### src/rtl/axioma_ptr_ldst.sv
// Indirect LD/ST/LDD/STD sequencer over the X/Y/Z pointers: accept, address, memory handshake, writeback.
// Four cycles minimum per command plus one per memory wait cycle; commands are refused while busy.
module axioma_ptr_ldst (
  input  logic        clk,
  input  logic        reset,
  input  logic        cmd_valid,
  output logic        cmd_ready,
  input  logic        cmd_store,
  input  logic [1:0]  cmd_ptr,
  input  logic [1:0]  cmd_mode,
  input  logic [5:0]  cmd_disp,
  input  logic [4:0]  cmd_reg,
  input  logic [15:0] x_pointer,
  input  logic [15:0] y_pointer,
  input  logic [15:0] z_pointer,
  output logic [4:0]  rs_addr,
  input  logic [7:0]  rs_data,
  output logic [4:0]  rd_addr,
  output logic [7:0]  rd_data,
  output logic        rd_write_en,
  output logic [15:0] ptr_out,
  output logic        x_write_en,
  output logic        y_write_en,
  output logic        z_write_en,
  output logic        mem_req,
  output logic        mem_we,
  output logic [15:0] mem_addr,
  output logic [7:0]  mem_wdata,
  input  logic        mem_ack,
  input  logic [7:0]  mem_rdata,
  output logic        busy,
  output logic        done,
  output logic        err
);

  typedef enum logic [2:0] {IDLE, ADDR, MEM, WB, ERR} state_t;

  state_t      state;
  logic        store_q;
  logic [1:0]  ptr_q;
  logic [1:0]  mode_q;
  logic [5:0]  disp_q;
  logic [4:0]  reg_q;
  logic [15:0] ptr_snap;

  logic [15:0] sel_ptr;
  logic        illegal;
  logic [15:0] ea;
  logic [15:0] ptr_next;
  logic        ptr_update;

  always_comb begin
    sel_ptr = z_pointer;
    case (cmd_ptr)
      2'd0:    sel_ptr = x_pointer;
      2'd1:    sel_ptr = y_pointer;
      default: sel_ptr = z_pointer;
    endcase
    // A load that also bumps its own pointer would write the same register twice.
    illegal = (cmd_ptr == 2'd3) ||
              (cmd_mode == 2'd3 && cmd_ptr == 2'd0) ||
              (!cmd_store && (cmd_mode == 2'd1 || cmd_mode == 2'd2) &&
               cmd_reg[4:1] == (4'd13 + {2'b00, cmd_ptr}));
    ea = ptr_snap;
    case (mode_q)
      2'd2:    ea = ptr_snap - 16'd1;
      2'd3:    ea = ptr_snap + {10'd0, disp_q};
      default: ea = ptr_snap;
    endcase
    ptr_next   = (mode_q == 2'd1) ? ptr_snap + 16'd1 : ptr_snap - 16'd1;
    ptr_update = (mode_q == 2'd1) || (mode_q == 2'd2);
  end

  always_ff @(posedge clk) begin
    if (reset) begin
      state       <= IDLE;
      store_q     <= 1'b0;
      ptr_q       <= 2'd0;
      mode_q      <= 2'd0;
      disp_q      <= 6'd0;
      reg_q       <= 5'd0;
      ptr_snap    <= 16'd0;
      cmd_ready   <= 1'b0;
      rs_addr     <= 5'd0;
      rd_addr     <= 5'd0;
      rd_data     <= 8'd0;
      rd_write_en <= 1'b0;
      ptr_out     <= 16'd0;
      x_write_en  <= 1'b0;
      y_write_en  <= 1'b0;
      z_write_en  <= 1'b0;
      mem_req     <= 1'b0;
      mem_we      <= 1'b0;
      mem_addr    <= 16'd0;
      mem_wdata   <= 8'd0;
      busy        <= 1'b0;
      done        <= 1'b0;
      err         <= 1'b0;
    end else begin
      rd_write_en <= 1'b0;
      x_write_en  <= 1'b0;
      y_write_en  <= 1'b0;
      z_write_en  <= 1'b0;
      done        <= 1'b0;
      err         <= 1'b0;
      case (state)
        IDLE: begin
          cmd_ready <= 1'b1;
          busy      <= 1'b0;
          if (cmd_valid && cmd_ready) begin
            store_q   <= cmd_store;
            ptr_q     <= cmd_ptr;
            mode_q    <= cmd_mode;
            disp_q    <= cmd_disp;
            reg_q     <= cmd_reg;
            ptr_snap  <= sel_ptr;
            cmd_ready <= 1'b0;
            busy      <= 1'b1;
            if (illegal) begin
              state <= ERR;
              err   <= 1'b1;
            end else begin
              state   <= ADDR;
              rs_addr <= cmd_reg;
            end
          end
        end
        ADDR: begin
          mem_addr  <= ea;
          mem_wdata <= rs_data;
          mem_we    <= store_q;
          mem_req   <= 1'b1;
          state     <= MEM;
        end
        MEM: begin
          if (mem_req && mem_ack) begin
            mem_req     <= 1'b0;
            mem_we      <= 1'b0;
            rd_data     <= mem_rdata;
            rd_addr     <= reg_q;
            rd_write_en <= !store_q;
            ptr_out     <= ptr_next;
            x_write_en  <= ptr_update && (ptr_q == 2'd0);
            y_write_en  <= ptr_update && (ptr_q == 2'd1);
            z_write_en  <= ptr_update && (ptr_q == 2'd2);
            done        <= 1'b1;
            state       <= WB;
          end
        end
        WB, ERR: begin
          state     <= IDLE;
          cmd_ready <= 1'b1;
          busy      <= 1'b0;
        end
        default: state <= IDLE;
      endcase
    end
  end

endmodule

### config.mk
export PLATFORM = ihp-sg13g2
export DESIGN_NAME = axioma_ptr_ldst
export DESIGN_NICKNAME = d
export VERILOG_FILES = /design/src/rtl/axioma_ptr_ldst.sv
export SDC_FILE = /design/constraint.sdc
export NUM_CORES = 1
export LEC_CHECK = 0
export ABC_AREA = 1
export BUFFER_PORTS_ARGS = -buffer_cell sg13g2_buf_2
export CAP_MARGIN = 20
export CORE_AREA = 30 30 179 182
export CTS_CLUSTER_DIAMETER = 200
export DETAILED_ROUTE_END_ITERATION = 16
export DIE_AREA = 0 0 209 212
export GPL_ROUTABILITY_DRIVEN = 1
export PLACE_DENSITY_LB_ADDON = 0.05
export SLEW_MARGIN = 20
export SYNTH_ARGS = -nofsm -noshare
export SYNTH_HDL_FRONTEND = slang
export SYNTH_SLANG_ARGS = --single-unit
### constraint.sdc
create_clock -name clk -period 3.4 [get_ports clk]
set_clock_uncertainty 0.1 [all_clocks]
set_input_delay 0.68 -clock clk [delete_from_list [all_inputs] [get_ports clk]]
set_output_delay 0.68 -clock clk [all_outputs]
set_load 0.02 [all_outputs]
==> Word level (Yosys, flattened, before mapping) <==
Index checks and enable logic that the tools add are counted.
{ "totals": {"reg_bits": 103, "latchBits": 0, "mem_bits_rw": 0, "rom_bits": 0, "input_bits": 84, "out_inout_bits": 68, "wordCells": 93, "n_memories": 0} }
{ "classes": {"n_addsub": 4, "mul": 0, "n_div": 0, "magnitude_cmp": 0, "n_eq_ne": 17, "n_shift": 0, "n_mux": 16, "bitwise_logic": 5, "reduce_logical": 28} }
{ "op_table": {"columns": ["operator", "n"], "rows": [
  ["case mux 16 bit (2 select lines)", 2],
  ["adder 16 x 1 -> 16 bit, second input constant", 1],
  ["adder 16 x 6 -> 16 bit", 1],
  ["2-to-1 mux 16 bit", 1],
  ["subtractor 16 x 1 -> 16 bit, second input constant", 1],
  ["equality test 2 bit, second input constant", 6],
  ["2-to-1 mux 3 bit", 3],
  ["case mux 3 bit (3 select lines)", 1],
  ["equality test 2 x 1 -> 1 bit, second input constant", 4],
  ["logical AND 1 bit", 8],
  ["case mux 1 bit (2 select lines)", 4],
  ["AND reduction 2 bit", 4],
  ["equality test 3 x 2 -> 1 bit, second input constant", 2],
  ["OR reduction 3 bit", 2],
  ["2-to-1 mux 1 bit", 5],
  ["NOT 1 bit", 5],
  ["adder 3 x 3 -> 4 bit, first input constant", 1],
  ["equality test 4 bit", 1],
  ["logical NOT 2 bit", 2],
  ["logical OR 1 bit", 4],
  ["inequality test 2 bit, second input constant", 2],
  ["nonzero test 2 bit", 2],
  ["OR reduction 2 bit", 2],
  ["equality test 3 x 1 -> 1 bit, second input constant", 1],
  ["4 further kinds", 5]
]} }

==> Depth between registers and ports, before layout <==
Gate-level depths: netlist of the first run.
{ "logic_depth": {"depth_word": 8, "depth_mapped": 14, "mapped_depth_nobuf": 13} }

==> Worst setup path after synthesis of the first run <==
OpenSTA, ideal clock, no wires.
{ "synth_timing": {"path_kind": "input -> register", "start": "input port cmd_ptr[1]", "end": "register rs_addr[0]", "setup_time_ns": 0.124, "arrival_ns": 1.652, "required_ns": 3.176, "slack_ns": 1.524, "path_stages": 10, "n_path_buf": 2, "cell_sequence": "buf_1 nor2_1 o21ai_1 a21oi_1 nand2b_1 nand2_1 nor2_1 buf_1 o21ai_1 a21oi_1"} }
{ "synth_via": {"elab_chain_cells": 6, "elab_cells_between_ends": 10, "classes_between": "add/sub: 1; eq/ne: 2; bitwise: 1; reduce/logical: 6"} }
{ "synth_rtl": {"columns": ["item", "line", "source"], "rows": [
  ["from (decl)", "9", "input logic [1:0] cmd_ptr,"],
  ["adder 3 x 3 -> 4 bit / logical NOT 2 bit (equally long branches)", "63, 61", null],
  ["equality test 4 bit / logical AND 1 bit (equally long branches)", "63, 61", null],
  ["logical AND 1 bit / logical OR 1 bit (equally long branches)", "62, 60", null],
  ["logical OR 1 bit *", "61", "(cmd_mode == 2'd3 && cmd_ptr == 2'd0) ||"],
  ["NOT 1 bit (no line) *", null, null],
  ["AND reduction 3 bit (no line) *", null, null],
  ["to (signal assigned)", "124", "rs_addr <= cmd_reg;"],
  ["to (decl)", "16", "output logic [4:0] rs_addr,"]
]} }
Every way passes the cells marked *; elsewhere a longest branch is shown, timed or not.
A chain may end at the register's enable or synchronous reset.

==> Worst setup path in the final report of the first run <==
{ "layout_timing": {"start": "register ptr_snap[0]", "end": "register ptr_out[14]"} }
{ "layout_via": {"elab_chain_cells": 2, "elab_cells_between_ends": 3, "classes_between": "add/sub: 2; mux: 1"} }
{ "layout_rtl": {"columns": ["item", "line", "source"], "rows": [
  ["from (decl)", "44", "logic [15:0] ptr_snap;"],
  ["from (signal assigned)", "116", "ptr_snap <= sel_ptr;"],
  ["subtractor 16 x 1 -> 16 bit / adder 16 x 1 -> 16 bit (equally long branches)", "70", "ptr_next = (mode_q == 2'd1) ? ptr_snap + 16'd1 : ptr_snap - 16'd1;"],
  ["2-to-1 mux 16 bit *", "70", null],
  ["to (signal assigned)", "142", "ptr_out <= ptr_next;"],
  ["to (decl)", "21", "output logic [15:0] ptr_out,"]
]} }
Marks and branches as above.

==> results.cfg, run 1 <==
[status]
status = finished, violations left
violations = fanout limit

[run]
cap_violations = 0

[global_route]
grt_max_degree = 17
antenna_found_initial = 0
grt_remaining_overflow = 0
track_usage_pct = 7.466
grt_pass1_wl_um = 37910
metal4_usage_pct = 0
busiest_layer = Metal2
grt_pass1_vias = 5721
grt_use_metal3_pct = 13.83
metal2_usage_pct = 16.24

[die]
rows = 40
dieArea_um2 = 44310
core_um2 = 22430
taps = 0
fp.dieW_um = 209
pin_count = 152
initial_core_util_pct = 45.34
die_h_um = 212

[synth]
synth_comb_area_leader = simple AND/OR/NAND/NOR gates
synth_compound_area_share_pct = 18.38
syn_area_um2 = 10170
synth-seq-area-share_pct = 49.63
synthTopCellsByArea = dfrbpq_1 50%, nand2_1 10%, o21ai_1 9.2%
yosysTopAreaCellShare_pct = 49.63
synth-simple-area-share_pct = 21.27
yosys-top-cells-count = 142 x nand2_1, 103 x dfrbpq_1, 103 x o21ai_1, 87 x inv_1, 79 x a21oi_1
avgSynthCellArea_um2 = 14.10
post-synth-top-area-cell = dfrbpq_1
synth-seq-cells = 103
synth_xor_area_share_pct = 2.855
yosys.cell_count.top_type = nand2_1
synthFlopType = dfrbpq_1
synth_cells = 721
synth.area.mux_share_pct = 0
netlist-cell-type-count = 28
synth-warning-count = 1

[clock_network]
cts.sinks = 103
clkLatencyLatePin_ns = 0.30
cts-hold-fix-buffers = 0
clockBufferDepth = 2
htree_levels = 4
clk_pin_slew_ns = 0.03
clockRootBuffer = buf_8
cts-buffers-inserted = 17
cts_setup_buffers = 0
cts_tree = done
postCtsResizedCells = 0

[cells_and_area]
nFillCells = 1287
drive_gt1_share_pct = 17.71
syn_to_final_growth_pct = 29.18
num_antenna_cells = 0
fin_nets = 1088

[critical_path]
cp_max_fo = 6
worstSetupPathType = flop to flop
crit_arrival_ns = 2.10
worstPathRequired_ns = 3.46
endpoint_kind = flop
critPathLaunchType = flop

[placed_design]
dp_hpwl_um = 21270
io_buffers = 151
gp_congestion = 0.5847

[drt]
metal3_length_um = 12750
metal4RoutedLength_um = 331
route.detailed.drc = 0
vias = 5323
wirelength_metal2_um = 11950
viasPerCell = 5.265
wl_per_cell_um = 24.75
drtIter0Drc = 253
drt-total-wl_um = 25020
ant_nets = 0
first_pass_iters = 4

[sta]
fin_crit_ns = 2.041
worst_slew_pin_slew_ns = 0.3080
tns_ns = 0
drv_fanout = 1
rsz0062_at_grt = no
setup-violations-final = 0
finalHoldViolCount = 0
fin_crit_sh_pct = 60.03
report.final.slew_viol_count = 0
timing.slew.headroom_pct = 87.71
max_freq_mhz = 490.0

[power]
p_leak_uw = 0.6414
powerDensity_nw_per_um2 = 279.9
max-vdd-ir-drop_mv = 8.189
p_total_uw = 3677

[worst_hold_path]
hp-class = flop to flop
-- layer usage --
metal   part of all wire (%)  vias to the layer above
Metal5                     0                        -
Metal3                    51                       58
Metal4                   1.3                        0
Metal1                     -                     2922
Metal2                    48                     2343
-- worst max-delay path, cell delays in order (launching register included) --
cell and delay (ns):
dfrbpq_1 0.24, nor2_2 0.13, nand4_1 0.26, nor3_2 0.20, nand4_1 0.28, nor3_2 0.23
nand2_2 0.10, nor2_2 0.09, xnor2_1 0.11, nand2_1 0.09, a22oi_1 0.08
-- layout by cell type (no fill, tap or decap), drive strengths merged --
cell    Yosys  layout
and3        1       1
nand4       6       6
nor2b       6       6
and2        1       1
nor4        1       1
nand2     143     143
nand2b      7       7
nor2       51      51
tiehi       1     103
a21oi      81      81
buf        38     217
dfrbpq    103     103
nand3b      3       3
a22oi       4       4
a221oi     10      10
inv        90      99
o21ai     103     103
xor2        1       1
nand3      39      39
xnor2      19      19
nor3       13      13
-- metrics by stage --
stage	util [%]	setup slack [ns]	std cells	cell area, um2	hold WS (ns)
2_1_floorplan	-	1.524	823	10910	0.1476
3_3_place_gp	55.01	1.221	985	12340	0.1626
3_5_place_dp	55.01	1.179	985	12340	0.1579
4_1_cts	58.57	1.361	1011	13130	0.1547
5_1_grt	58.57	1.122	1011	13130	0.1819
6_report	58.57	1.359	1011	13130	0.1678
-- cell families after synthesis --
kind of cell,Yosys count
other,1
flip-flops,103
XOR/XNOR,20
buffers and inverters,128
AND/OR/NAND/NOR,271
AO/OA/AOI/OAI,198
-- state kept, by name (all words and copies together) (netlist names), 5 cells and up --
register / cells
mem_wdata: 8
mem_addr: 16
ptr_out: 16
rd_data: 8
reg_q: 5
disp_q: 6
rd_addr: 5
rs_addr: 5
ptr_snap: 16
-- power breakdown --
part	internal [uW]	switching, uW	total, uW
combinational	245	440	685
sequential	1850	64.8	1920
clock	712	363	1080
total	2810	867	3680
-- layout make-up --
| class | count | area (um2) | share of cell area [%] |
|---|---|---|---|
| inverter | 90 | 495.3 | 3.771 |
| sequential | 103 | 5046 | 38.42 |
| tie | 103 | 747.5 | 5.691 |
| multi-input combinational | 489 | 4322 | 32.91 |
| clock buffer | 17 | 749.3 | 5.705 |
| clock inverter | 9 | 48.99 | 0.3730 |
| timing repair buffer | 200 | 1725 | 13.14 |
-- path summary, 6_finish.rpt --
kind / from / to / slack [ns] / cells past startpoint
setup / recovery: ptr_snap[0]$_SDFFE_PP0P_ / ptr_out[14]$_SDFFE_PP0P_ / 1.36 / 10
hold / removal: ptr_q[1]$_SDFFE_PP0P_ / y_write_en$_SDFF_PP0_ / 0.17 / 1
setup reg to reg: ptr_snap[0]$_SDFFE_PP0P_ / ptr_out[14]$_SDFFE_PP0P_ / 1.36 / 10
hold reg to reg: ptr_q[1]$_SDFFE_PP0P_ / y_write_en$_SDFF_PP0_ / 0.17 / 1
(Power assumes the default switching activity.)
==> inputs of run 2 (changes only) <==
- clock period: 3.4 -> 2 ns (I/O delays scaled with it)
==> run 2 against run 1 <==
Register-to-register slack worse by 1.2 ns. The flow still finishes with violations (fanout limit). Sequential share of layout area down 0.19 points. Via count rose by 2.1%. Clock-buffer cell count stayed put. Non-clock buffer count up 8. Die area is the same. Sequential cell count did not move. Final cell count is 0.79% higher. Routed wire length is 2.5% higher. Final area increased by 0.50%.
==> results.cfg, run 2 (same netlist as run 1, synthesis figures left out) <==
[power]
max-vdd-ir-drop_mv = 7.816
p_leak_uw = 0.6398
powerDensity_nw_per_um2 = 476.7

[drt]
wl_per_cell_um = 25.17
ant_nets = 0
drtIter0Drc = 301
route.detailed.drc = 0
vias = 5433
drt-total-wl_um = 25650
viasPerCell = 5.332
first_pass_iters = 5

[clock_network]
cts-buffers-inserted = 17
clkLatencyLatePin_ns = 0.30
cts_setup_buffers = 0
clk_pin_slew_ns = 0.03
cts_tree = done
postCtsResizedCells = 0
clockRootBuffer = buf_8
htree_levels = 4
cts-hold-fix-buffers = 0
cts.sinks = 103
clockBufferDepth = 2

[sta]
max_freq_mhz = 548.8
drv_fanout = 1
report.final.slew_viol_count = 0
fin_crit_sh_pct = 91.11
finalHoldViolCount = 0
fin_crit_ns = 1.822
timing.slew.headroom_pct = 89.05
setup-violations-final = 0
worst_slew_pin_slew_ns = 0.2745
rsz0062_at_grt = no
tns_ns = 0

[die]
die_h_um = 212
initial_core_util_pct = 45.34
dieArea_um2 = 44310
core_um2 = 22430
rows = 40
taps = 0
fp.dieW_um = 209
pin_count = 152

[critical_path]
cp_max_fo = 6
worstPathRequired_ns = 2.08
r2r_end = ptr_out[15]$_SDFFE_PP0P_
reg2reg_setup_slack_ns = 0.18
worstSetupPathType = flop to flop
rr_worst_depth = 14
endpoint_kind = flop
crit_arrival_ns = 1.90
critPathLaunchType = flop
r2r-start = ptr_snap[0]$_SDFFE_PP0P_

[worst_hold_path]
whs_endpoint = rd_data[6]$_SDFFE_PP0P_
hold_start = mem_rdata[6]
holdPathStages = 3
hp-class = input pin to flop

[cells_and_area]
fin_nets = 1096
syn_to_final_growth_pct = 29.82
final_cell_mix = 155 x buf_2, 142 x nand2_1, 103 x o21ai_1, 103 x dfrbpq_1, 103 x tiehi
final_common_cell = buf_2
drive_gt1_share_pct = 17.96
largestRegisters = mem_addr x16, ptr_out x16, ptr_snap x16
num_antenna_cells = 0
nFillCells = 1272
final_core_util_pct = 58.86

[run]
cap_violations = 0

[global_route]
grt_remaining_overflow = 0
antenna_found_initial = 0
track_usage_pct = 7.649
grt_pass1_wl_um = 39050
grt_pass1_vias = 5828
grt_max_degree = 17

[placed_design]
gp_congestion = 0.5815
dp_hpwl_um = 21670
io_buffers = 151

[status]
violations = fanout limit
status = finished, violations left
[run 2: cell types whose count changed in the layout (fill, tap and decap cells not counted)]
cell   delta
buf_1     +4
buf_2     +4
[run 2: metal layers]
metal,share of wire (%),global-route usage (%),up-vias,wire (um)
Metal1,-,-,2936,-
Metal2,48,16.79,2430,12240
Metal3,51,14.05,67,13160
Metal4,0.95,0,0,243
Metal5,0,0,-,0
[run 2: cell type report]
| cell class | count | area, um2 | share of cell area, % |
|---|---|---|---|
| Clock buffer | 17 | 749.3 | 5.677 |
| Clock inverter | 9 | 48.99 | 0.3711 |
| Inverter | 90 | 495.3 | 3.753 |
| Multi-Input combinational cell | 489 | 4322 | 32.74 |
| Sequential cell | 103 | 5046 | 38.23 |
| Tie cell | 103 | 747.5 | 5.663 |
| Timing Repair Buffer | 208 | 1791 | 13.57 |
[run 2: stage by stage]
stage	std cells	worst slack, ns	hold slack, ns	power (uW)	cell area [um2]
after floorplan	823	0.2955	0.1476	4013	10910
after global placement	992	0.2467	0.1600	4455	12390
after detailed placement	992	0.1654	0.1593	4481	12390
after CTS	1018	0.1672	0.1493	6322	13190
after global routing	1019	0.01376	0.1479	6558	13200
final	1019	0.1778	0.1677	6293	13200
[run 2: critical path, stage by stage, from the launching register on]
cell	delay, ns
dfrbpq_1	0.25
nand2_1	0.12
nor2_1	0.16
nand4_1	0.12
buf_2	0.11
nor2_2	0.09
inv_1	0.05
nor2_1	0.10
nand2_1	0.11
nor2_1	0.11
nand2_1	0.08
xnor2_1	0.10
a21oi_1	0.07
nand2_1	0.06
a21oi_1	0.07
[run 2: worst max-delay path by stage]
stage / from / to
detailed placement: ptr_snap[0]$_SDFFE_PP0P_ / ptr_out[15]$_SDFFE_PP0P_
global route: ptr_snap[0]$_SDFFE_PP0P_ / ptr_out[15]$_SDFFE_PP0P_
floorplan: ptr_snap[0]$_SDFFE_PP0P_ / mem_addr[14]$_SDFFE_PP0P_
finish: ptr_snap[0]$_SDFFE_PP0P_ / ptr_out[15]$_SDFFE_PP0P_
CTS: ptr_snap[0]$_SDFFE_PP0P_ / ptr_out[15]$_SDFFE_PP0P_
global placement: ptr_snap[0]$_SDFFE_PP0P_ / ptr_out[15]$_SDFFE_PP0P_
[run 2: power breakdown]
part | internal [uW] | total, uW | switching [uW]
Combinational | 428 | 1200 | 772
Sequential | 3150 | 3260 | 111
Clock | 1210 | 1830 | 623
Total | 4790 | 6290 | 1510
